`src/rtl/fetch_stage_ctrl.sv`:
```
// Instruction fetch controller: drives the I-memory request/address, registers the
// fetched word for decode, parks one acked word while decode stalls, and handles redirects.
module fetch_stage_ctrl #(
   parameter logic [31:0] RESET_PC = 32'h00000000,
   parameter logic [31:0] NOP_WORD = 32'h00000000
) (
   input  logic        Clk,
   input  logic        Rst_n,
   input  logic        Stall,
   input  logic        BranchTaken,
   input  logic [31:0] BranchTarget,
   input  logic        JumpTaken,
   input  logic [31:0] JumpTarget,
   output logic        IMemReq,
   output logic [31:0] IMemAddr,
   input  logic        IMemAck,
   input  logic [31:0] IMemData,
   output logic [31:0] InstructionOut,
   output logic [31:0] PC4Out,
   output logic        ValidOut
);

   // state | meaning
   // IDLE  | single cycle after reset release, no request yet
   // REQ   | request outstanding at PC; an ack delivers or parks the word
   // HOLD  | acked word parked in buffer while decode stalls, request dropped
   typedef enum logic [1:0] {
      IDLE = 2'd0,
      REQ  = 2'd1,
      HOLD = 2'd2
   } state_t;

   state_t      state_q, state_d;
   logic [31:0] pc_q, pc_d;
   logic        req_q, req_d;
   logic [31:0] instr_q, instr_d;
   logic [31:0] pc4_q, pc4_d;
   logic        valid_q, valid_d;
   logic [31:0] buf_instr_q, buf_instr_d;
   logic [31:0] buf_pc4_q, buf_pc4_d;

   logic        redirect;
   logic [31:0] target;
   logic [31:0] pc_plus4;

   assign redirect = BranchTaken | JumpTaken;
   assign target   = BranchTaken ? BranchTarget : JumpTarget;
   assign pc_plus4 = pc_q + 32'd4;

   always_comb begin
      state_d     = state_q;
      pc_d        = pc_q;
      req_d       = req_q;
      instr_d     = instr_q;
      pc4_d       = pc4_q;
      valid_d     = valid_q;
      buf_instr_d = buf_instr_q;
      buf_pc4_d   = buf_pc4_q;

      if (redirect) begin
         // Redirect beats stall and drops both the parked word and any same-cycle ack.
         pc_d        = target & ~32'd3;
         instr_d     = NOP_WORD;
         valid_d     = 1'b0;
         buf_instr_d = NOP_WORD;
         buf_pc4_d   = 32'd0;
         state_d     = REQ;
         req_d       = 1'b1;
      end else begin
         case (state_q)
            IDLE: begin
               state_d = REQ;
               req_d   = 1'b1;
            end
            REQ: begin
               if (IMemAck) begin
                  if (Stall) begin
                     buf_instr_d = IMemData;
                     buf_pc4_d   = pc_plus4;
                     state_d     = HOLD;
                     req_d       = 1'b0;
                  end else begin
                     instr_d = IMemData;
                     pc4_d   = pc_plus4;
                     valid_d = 1'b1;
                     pc_d    = pc_plus4;
                  end
               end else if (!Stall) begin
                  instr_d = NOP_WORD;
                  valid_d = 1'b0;
               end
            end
            HOLD: begin
               if (!Stall) begin
                  instr_d     = buf_instr_q;
                  pc4_d       = buf_pc4_q;
                  valid_d     = 1'b1;
                  pc_d        = pc_plus4;
                  buf_instr_d = NOP_WORD;
                  buf_pc4_d   = 32'd0;
                  state_d     = REQ;
                  req_d       = 1'b1;
               end
            end
            default: begin
               state_d = IDLE;
               req_d   = 1'b0;
            end
         endcase
      end
   end

   always_ff @(posedge Clk) begin
      if (!Rst_n) begin
         state_q     <= IDLE;
         pc_q        <= RESET_PC;
         req_q       <= 1'b0;
         instr_q     <= NOP_WORD;
         pc4_q       <= 32'd0;
         valid_q     <= 1'b0;
         buf_instr_q <= NOP_WORD;
         buf_pc4_q   <= 32'd0;
      end else begin
         state_q     <= state_d;
         pc_q        <= pc_d;
         req_q       <= req_d;
         instr_q     <= instr_d;
         pc4_q       <= pc4_d;
         valid_q     <= valid_d;
         buf_instr_q <= buf_instr_d;
         buf_pc4_q   <= buf_pc4_d;
      end
   end

   assign IMemReq        = req_q;
   assign IMemAddr       = pc_q;
   assign InstructionOut = instr_q;
   assign PC4Out         = pc4_q;
   assign ValidOut       = valid_q;

endmodule
```
`config.mk`:
```
export PLATFORM = asap7
export DESIGN_NAME = fetch_stage_ctrl
export DESIGN_NICKNAME = d
export VERILOG_FILES = /design/src/rtl/fetch_stage_ctrl.sv
export SDC_FILE = /design/constraint.sdc
export NUM_CORES = 1
export LEC_CHECK = 0
export ABC_AREA = 0
export BUFFER_PORTS_ARGS = -buffer_cell BUFx2_ASAP7_75t_R
export CAP_MARGIN = 20
export CORE_MARGIN = 2.5
export CORE_UTILIZATION = 57
export CORNER = WC
export CTS_BUF_LIST = BUFx4_ASAP7_75t_R
export DETAILED_ROUTE_END_ITERATION = 6
export GPL_TIMING_DRIVEN = 0
export HOLD_SLACK_MARGIN = 2.0
export PLACE_DENSITY = 0.91
export SYNTH_ARGS = -nofsm -noshare
export SYNTH_HDL_FRONTEND = slang
export SYNTH_SLANG_ARGS = --single-unit
```
`constraint.sdc`:
```
# times in ps, capacitances in fF
create_clock -name Clk -period 670 [get_ports Clk]
set_clock_uncertainty 10 [all_clocks]
set_input_delay 33.5 -clock Clk [delete_from_list [all_inputs] [get_ports Clk]]
set_output_delay 33.5 -clock Clk [all_outputs]
set_load 2 [all_outputs]
```
==> flow_summary.toml, run 1 <==
[clock_network]
clk_pin_slew_ps = 44
clk_latency_ps = 115
cts_tree = "built"
cts_resized = 0
cts.sink_count = 157
htreeDepth = 4
cts_max_path_buffers = 2
cts_buffers = 17
clock-root-buffer = "BUFx4"

[drt]
vias = 11174
drt-vias-per-instance = 7.63
ant_nets = 0
drt-pass1-iter-count = 4
wirelength_mm = 3.70
drt_iter0_drc = 275
drc_errors = 0
wire_per_inst_um = 2.52

[run_status]
outcome = "finished, final reports clean"

[place]
port_buffers = 190
place_congestion = 0.623
place_inst = 1300
hpwlAfterDp_mm = 2.75

[cells_and_area]
multi_input_area_sq_um = 63.5
syn_to_final_growth_pct = 25.1
final_common_cell = "BUFx2"
nNetsFinal = 1448
final_layout_size_suffix_gt1_frac = 0.533
nFillCells = 975
fin_cells = 1465
final_cell_mix = "430 x BUFx2, 157 x DFFHQNx1, 139 x INVx1"
final-seq-area_sq_um = 45.8
antenna_cells = 0

[critical_path]
reg2regPathDepth = 8
r2r_end = "IMemAddr[24]"
cpMaxStageDelayCell = "DFFHQNx1"
path_max_fanout = 9
worst_setup_path_end_kind = "register"
cp-start-kind = "register"
r2r_setup_slack_ps = 76
cp_cell_sequence = "INVx1 -> OR4x1 -> BUFx2 -> AO21x1 -> OA211x2 -> AO221x1 -> OA211x2 -> BUFx2"
critPathArrivalTime_ps = 696
required_ps = 771
cp-endpoint = "IMemAddr[24]"
critical-path-max-stage-delay_ps = 119
criticalPathCategory = "reg2reg"
crit_path_start = "state_q[1]"
r2r_start = "state_q[1]"

[global_routing]
grt_pass1_vias = 9849
grt_overflow_total = 0
grt_first_pass_wirelength_mm = 5.44
track_usage = 0.110
grt_max_degree = 17

[synthesis]
yosys_register_bits = 157
syn_area_sq_um = 124
syn_inst = 1001
synthAdderAreaFrac = 0
synth.distinct_cells = 33
synth_compound_area_frac = 0.305
ys_seq_area_frac = 0.369
synthSimpleGateAreaFrac = 0.182
syn_avg_cell_area_sq_um = 0.124
ys_warn_count = 1
synth_comb_area_leader = "compound AO/OA/AOI/OAI gates"
synthXorXnorAreaFrac = 0.0260

[floorplanning]
initial_core_util = 0.590
fp.dieH_um = 19.7
num_rows = 53
ioPinCount = 200
coreArea_sq_um = 210
die_w_um = 19.7
fp.dieArea_sq_um = 390

[timing]
tightest_slew_ps = 167
slew_headroom = 0.478
setup_viol = 0
fin_crit_sh = 0.887
rsz0062_at_grt = "false"
fin_crit_ps = 594
final_hold_viol_count = 0
tns_ps = 0
final-max-slew-violation-count = 0
max_freq_ghz = 1.68
hold-worst-slack_ps = 10.0

[power_and_ir_drop]
p_leak_nw = 2080
power_density_nw_per_um2 = 2940
irDropWorstVdd_mv = 1.55

[job]
maxCapViolCount = 0

[worst_hold_path]
worst_hold_path_type = "in2reg"
[timing repair]
action                     4_1_cts  5_1_grt
hold buffers                   128        5
hold endpoints to repair        88        5
setup buffers                    0        0
setup endpoints to repair        0        0
[per-stage QoR]
stage / utilization / total power (W) / worst slack (ps) / cell area (sq um)
6_report: 0.738 / 0.000456 / 75.5 / 155
5_1_grt: 0.738 / 0.000465 / 71.0 / 155
4_1_cts: 0.736 / 0.000454 / 91.1 / 155
3_5_place_dp: 0.671 / 0.000313 / 101 / 141
3_3_place_gp: 0.671 / 0.000312 / 102 / 141
2_1_floorplan: - / 0.000290 / 146 / 124
[worst min path at each step]
stage	from	cells past startpoint	slack (ps)	to
after floorplan	BranchTarget[2]	2	38	IMemAddr[2]
after global placement	BranchTarget[2]	3	65	IMemAddr[2]
after detailed placement	BranchTarget[2]	3	67	IMemAddr[2]
after CTS	BranchTarget[6]	4	3	IMemAddr[6]
after global routing	BranchTarget[19]	4	2	IMemAddr[19]
final	BranchTarget[19]	4	10	IMemAddr[19]
[worst max-delay path: cells and delay by family (launching register included)]
| family | cells | cell delay [ps] |
|---|---|---|
| AOI/OAI and AO/OA | 4 | 240 |
| buffers and inverters | 3 | 150 |
| DFF | 1 | 119 |
| and+or+nand+nor | 1 | 67 |
[kinds of logic after synthesis]
group	Yosys count
AOI/OAI and AO/OA	319
xor gates and xnor gates	20
and+or+nand+nor	251
DFF	157
other	1
buffers and inverters	253
[registers in the layout, summed over array words and instances, names as in the netlist]
register,flops
buf_instr_q,32
buf_pc4_q,30
ValidOut,1
PC4Out,30
IMemAddr,30
InstructionOut,32
state_q,2
[metal layers]
layer	part of all wire	wire length [um]	GRT usage	vias to the layer above
M1	-	-	-	4086
M2	0.30	1110	0.223	5772
M3	0.46	1710	0.218	1118
M4	0.16	608	0.0484	196
M5	0.074	272	0.0499	2
M6	0	0	0	0
M7	0	0	0	-
[cell type report]
cell class,instances,share of cell area
buffer,114,0.0550
clock buffer,17,0.0112
clock inverter,15,0.0167
inverter,139,0.0392
multi-input combinational,590,0.410
sequential,157,0.295
tap,106,0.0199
tie,4,0.00113
timing repair buffer,323,0.152
[synthesized netlist by cell type, drive strengths merged]
| master | instances | area, sq um |
|---|---|---|
| AND2 | 105 | 9.19 |
| AOI21 | 3 | 0.350 |
| OR4 | 15 | 1.53 |
| AO21 | 62 | 5.42 |
| OA211 | 50 | 5.83 |
| AOI22 | 2 | 0.292 |
| NAND2 | 39 | 3.41 |
| NOR2 | 17 | 1.49 |
| OA22 | 2 | 0.292 |
| AND3 | 26 | 2.27 |
| AO222 | 2 | 0.350 |
| OA21 | 65 | 6.63 |
| XNOR2 | 19 | 3.06 |
| OAI21 | 7 | 0.816 |
| OR2 | 13 | 1.14 |
| BUF | 114 | 8.53 |
| AO221 | 17 | 2.48 |
| AOI211 | 6 | 1.05 |
| DFFHQN | 157 | 45.8 |
| AO32 | 14 | 1.63 |
| OR5 | 4 | 0.467 |
| OAI22 | 48 | 7.00 |
| TIELO | 1 | 0.0437 |
| NOR3 | 3 | 0.481 |
| AO22 | 38 | 4.99 |
| INV | 139 | 6.08 |
| OR3 | 28 | 2.45 |
| XOR2 | 1 | 0.160 |
| AND5 | 1 | 0.117 |
| AOI221 | 3 | 0.612 |
[where the power goes]
| part | total (W) | switching, W | leakage (nW) | internal (W) |
|---|---|---|---|---|
| Sequential | 0.000229 | 0.00000541 | 405 | 0.000223 |
| Combinational | 0.0000880 | 0.0000416 | 1620 | 0.0000447 |
| Clock | 0.000140 | 0.0000915 | 55.0 | 0.0000479 |
No activity file was read; power rests on OpenSTA's default activity.
==> run 2: changes to the inputs <==
Settings changed: ABC_AREA 0 to 1, CORE_UTILIZATION 57 to 58, PLACE_DENSITY 0.91 to 0.92.
==> flow_summary.toml, run 2 <==
[run_status]
outcome = "finished, final reports clean"

[critical_path]
critical-path-max-stage-delay_ps = 114
critical_path_buf_inv_count = 6
required_ps = 756
critPathArrivalTime_ps = 645
criticalPathCategory = "reg2reg"
worst_setup_path_end_kind = "register"
cp_cell_sequence = "INVx3 -> NAND2x1 -> AO21x1 -> BUFx6f -> OA21x2 -> BUFx3 -> BUFx3 -> AOI221x1 -> BUFx2 -> AOI21x1 -> BUFx2"
path_max_fanout = 10
cpMaxStageDelayCell = "DFFHQNx1"
path_delay_family = "buffers and inverters"
cp-start-kind = "register"

[cells_and_area]
syn_to_final_growth_pct = 24.3
nFillCells = 915
multi_input_area_sq_um = 71.6
final_cell_mix = "412 x BUFx2, 157 x DFFHQNx1, 125 x INVx1"
antenna_cells = 0
final_common_cell = "BUFx2"
final-seq-area_sq_um = 45.8
nNetsFinal = 1522
final_layout_size_suffix_gt1_frac = 0.484

[synthesis]
yosysMostFrequentCell = "DFFHQNx1"
syn_inst = 1062
synth-main-ff-cell = "DFFHQNx1"
ys_warn_count = 1
syn_avg_cell_area_sq_um = 0.123
yosys_register_bits = 157
synth.distinct_cells = 33
syn_area_sq_um = 130
async_flop_share = 0
synth_top_cell_area_share = 0.352
yosysTopAreaCell = "DFFHQNx1"
synth_area_leaders = "DFFHQNx1 35%, AOI21x1 6.9%, AO21x1 6.6%"
ys_seq_area_frac = 0.352
synth_common_cells = "157 x DFFHQNx1, 125 x INVx1, 98 x AO21x1, 92 x AND2x2, 85 x NOR2x1"

[clock_network]
cts_tree = "built"
cts_max_path_buffers = 2
clock-root-buffer = "BUFx4"
cts.sink_count = 157
clk_latency_ps = 118
htreeDepth = 4
clk_pin_slew_ps = 44
cts_buffers = 17

[timing]
final-max-slew-violation-count = 0
tns_ps = 0
fin_ws_ps = 111
max_freq_ghz = 1.79
hold-worst-slack_ps = 7.69
fin_crit_ps = 559
setup_viol = 0
slew_headroom = 0.514
fin_crit_sh = 0.835
rsz0062_at_grt = "false"
final_hold_viol_count = 0
tightest_slew_ps = 155

[drt]
drt-vias-per-instance = 7.61
vias = 11728
drc_errors = 0
drt-pass1-iter-count = 4
ant_nets = 0
drt_iter0_drc = 295
wire_per_inst_um = 2.73
wirelength_mm = 4.21

[place]
place_congestion = 0.593
pre_cts_ws_ps = 178
hpwlAfterDp_mm = 2.75
port_buffers = 191

[floorplanning]
coreArea_sq_um = 217
fp.dieH_um = 20.0
num_rows = 54
die_w_um = 20.0
ioPinCount = 200
fp.dieArea_sq_um = 399
initial_core_util = 0.599

[worst_hold_path]
worst_hold_path_type = "in2reg"

[global_routing]
track_usage = 0.118
grt_first_pass_wirelength_mm = 5.98
grt_pass1_vias = 10614
grt_max_degree = 17
grt_overflow_total = 0

[job]
maxCapViolCount = 0

[power_and_ir_drop]
p_leak_nw = 2090
p_total_w = 0.000464
power_density_nw_per_um2 = 2870
irDropWorstVdd_mv = 1.24
run 2: changes by cell type after synthesis, sizes merged, moves of 21 or more:
| cell | change |
|---|---|
| BUF | -23 |
| OR3 | -21 |
| OAI22 | -46 |
| AO21 | +36 |
| OA211 | -29 |
| AOI21 | +74 |
| NOR2 | +71 |
| NAND2 | +40 |
| NAND3 | +29 |
| AND3 | -21 |
run 2: area by class of cell:
class / count / area share
Multi-Input combinational cell: 684 / 0.443
Sequential cell: 157 / 0.283
Timing Repair Buffer: 336 / 0.152
Buffer: 91 / 0.0431
Inverter: 129 / 0.0354
Tap cell: 108 / 0.0195
Clock inverter: 15 / 0.0126
Clock buffer: 17 / 0.0107
Tie cell: 4 / 0.00108
run 2: where the power goes:
group / switching, W / internal, W / total (W)
combinational: 0.0000484 / 0.0000448 / 0.0000949
sequential: 0.00000683 / 0.000224 / 0.000231
clock: 0.0000920 / 0.0000462 / 0.000138
total: 0.000147 / 0.000315 / 0.000464
run 2: routing by layer:
| metal | GRT usage | routed length [um] | vias to the layer above |
|---|---|---|---|
| M4 | 0.0526 | 642 | 330 |
| M7 | 0.00210 | 14 | - |
| M5 | 0.0663 | 396 | 8 |
| M2 | 0.218 | 1180 | 5946 |
| M3 | 0.236 | 1960 | 1277 |
| M6 | 0.000749 | 4 | 4 |
| M1 | - | - | 4163 |
run 2: worst paths after layout:
path / depth (start not counted) / slack, ps / from / endpoint
max: 11 / 111 / state_q[0] / IMemAddr[19]
min: 4 / 8 / IMemData[27] / buf_instr_q[27]
max reg2reg: 11 / 111 / state_q[0] / IMemAddr[19]
min reg2reg: 2 / 85 / buf_pc4_q[18] / PC4Out[18]
run 2: cells by family (layout without fill, tap and decap cells):
logic type	count (synthesis)	count (layout)	share of synthesized area
flops	157	157	0.352
compound gates	340	340	0.288
xor+xnor	15	15	0.0185
buf+inv	220	588	0.0976
simple gates	329	329	0.243
other cells	1	4	0.000336
run 2: worst register-to-register path, stage by stage, from the launching register on:
cell      delay (ps)
DFFHQNx1         114
INVx3             34
NAND2x1           40
AO21x1            40
BUFx6f            34
OA21x2            38
BUFx3             40
BUFx3             56
AOI221x1          35
BUFx2             43
AOI21x1           22
BUFx2             35
run 2: per-stage QoR:
step | instance area (sq um) | utilization | instances
after floorplan | 130 | - | 1065
after global placement | 147 | 0.678 | 1364
after detailed placement | 147 | 0.678 | 1364
after CTS | 161 | 0.741 | 1531
after global routing | 162 | 0.744 | 1541
final | 162 | 0.744 | 1541
run 2: repair_timing:
item / CTS / global route
setup buffers: 0 / 0
setup endpoints to repair: 0 / 0
hold endpoints to repair: 59 / 9
resized for setup: 0 / 0
hold buffers: 135 / 10
==> run 3: changes to the inputs <==
Settings changed: CORE_UTILIZATION 58 to 52, PLACE_DENSITY 0.92 to 0.88.
Clock period 670 ps to 510 ps, I/O delays scaled along.
==> flow_summary.toml, run 3 (synthesis results as in run 2) <==
[drt]
drc_errors = 0
wl_m4_um = 464
wire_per_inst_um = 2.39
ant_nets = 0
vias = 11102
wirelength_mm = 3.76
top_layer = "M7"
drt-vias-per-instance = 7.05
drt-pass1-iter-count = 4
wl_m3_mm = 1.88
drt_iter0_drc = 161
routedLengthm2_mm = 1.14

[clock_network]
cts.sink_count = 157
htreeDepth = 4
clk_pin_slew_ps = 46
clock-root-buffer = "BUFx4"
cts_tree = "built"
cts_buffers = 17
cts_max_path_buffers = 2
clk_latency_ps = 116

[timing]
final-max-slew-violation-count = 0
final_hold_viol_count = 0
max_freq_ghz = 1.97
slew_headroom = 0.470
tightest_slew_ps = 170
fin_ws_ps = 1.93
hold-worst-slack_ps = 6.73
rsz0062_at_grt = "true"
fin_crit_ps = 508
setup_viol = 0
fin_crit_sh = 0.996

[job]
maxCapViolCount = 0

[global_routing]
grt_overflow_total = 0
grt_first_pass_wirelength_mm = 5.63
grt_max_degree = 17
grt_pass1_vias = 10516
track_usage = 0.102

[power_and_ir_drop]
p_leak_nw = 2110
p_int_w = 0.000417
comb_power_share = 0.203
power_frac_clock = 0.297
irDropWorstVdd_mv = 1.82
seqPwrFrac = 0.501
p_total_w = 0.000606
switching_power_w = 0.000186
power_density_nw_per_um2 = 3690
sw_frac_of_total = 0.308

[critical_path]
r2r_setup_slack_ps = 2
critPathArrivalTime_ps = 590
r2r_end = "IMemAddr[23]"
required_ps = 592
criticalPathCategory = "reg2reg"
crit_path_start = "state_q[0]"
path_max_fanout = 10
worst_setup_path_end_kind = "register"
critical-path-max-stage-delay_ps = 112
r2r_start = "state_q[0]"
reg2regPathDepth = 10
cpMaxStageDelayCell = "DFFHQNx1"
cp-start-kind = "register"
cp_cell_sequence = "INVx3 -> NAND2x1 -> AO21x1 -> BUFx6f -> OA21x2 -> BUFx3 -> BUFx4f -> AOI221x1 -> BUFx2 -> AOI21x1"

[worst_hold_path]
hold_path.startpoint = "BranchTarget[29]"
whs_path_depth = 6
hold_path_end = "IMemAddr[29]"
worst_hold_path_type = "in2reg"

[floorplanning]
fp.dieArea_sq_um = 433
fp.dieH_um = 20.8
initial_core_util = 0.536
die_w_um = 20.8
num_rows = 57
ioPinCount = 200
coreArea_sq_um = 243

[cells_and_area]
multi_input_area_sq_um = 71.6
final_layout_size_suffix_gt1_frac = 0.494
final_cell_mix = "437 x BUFx2, 156 x DFFHQNx1, 125 x INVx1"
nNetsFinal = 1550
final-seq-area_sq_um = 45.8
syn_to_final_growth_pct = 26.3
final_common_cell = "BUFx2"
antenna_cells = 0
nFillCells = 1036
fin_cells = 1574

[place]
port_buffers = 191
pre_cts_ws_ps = 12.7
place_congestion = 0.572
place_inst = 1370
hpwlAfterDp_mm = 2.69

[run_status]
outcome = "finished, final reports clean"
run 3: changes by cell type in the layout (fill, tap and decap cells not counted), moves of 2 or more:
| cell | delta |
|---|---|
| BUFx3 | +2 |
| INVx5 | -5 |
| INVx2 | -2 |
| BUFx2 | +25 |
run 3: power by group through the flow:
stage	clock network (W)	logic, W	registers (W)
after global routing	0.000187	0.000128	0.000304
after CTS	0.000177	0.000120	0.000303
after global placement	0	0.000100	0.000315
after floorplan	0	0.0000722	0.000314
after detailed placement	0	0.000101	0.000315
final	0.000180	0.000123	0.000303
run 3: routing by layer:
metal  vias to the layer above  global-route usage
M2                        5831               0.192
M1                        4218                   -
M5                           2              0.0459
M3                         851               0.221
M6                           2                   0
M4                         198              0.0365
M7                           -             0.00117
run 3: cell type report:
| class | instances | area share |
|---|---|---|
| plain buffers | 91 | 0.0428 |
| clock buffers | 18 | 0.0112 |
| clock inverters | 13 | 0.0144 |
| inverters | 129 | 0.0349 |
| multi-input cells | 684 | 0.435 |
| flip-flops and latches | 157 | 0.279 |
| well taps | 114 | 0.0202 |
| tie cells | 4 | 0.00106 |
| repair buffers | 364 | 0.162 |
run 3: timing repair:
| action | 4_1_cts | 5_1_grt |
|---|---|---|
| setup buffers | 0 | 3 |
| endpoints found under the setup margin | 0 | 66 |
| hold endpoints to repair | 82 | 4 |
| gates resized for setup | 0 | 4 |
| hold buffers | 166 | 4 |
run 3: worst max path at each step:
stage                    end  slack, ps  cells after the start
3_5_place_dp   buf_pc4_q[22]         13                      8
4_1_cts         IMemAddr[10]          6                     10
6_report        IMemAddr[23]          2                     10
3_3_place_gp    IMemAddr[22]         22                      8
5_1_grt         IMemAddr[15]         -6                     10
2_1_floorplan     PC4Out[24]         64                      9
run 3: metrics by stage:
| step | TNS (ps) | instance area [sq um] | util |
|---|---|---|---|
| global route | -17.8 | 164 | 0.677 |
| global placement | 0 | 147 | 0.608 |
| finish | 0 | 164 | 0.677 |
| CTS | 0 | 164 | 0.675 |
| detailed placement | 0 | 147 | 0.608 |
| floorplan | 0 | 130 | - |
run 3: critical path: cells and delay by family (launching register included):
family,cells,cell delay [ps]
compound gates,4,128
simple gates,1,34
buf+inv,5,195
flops,1,112
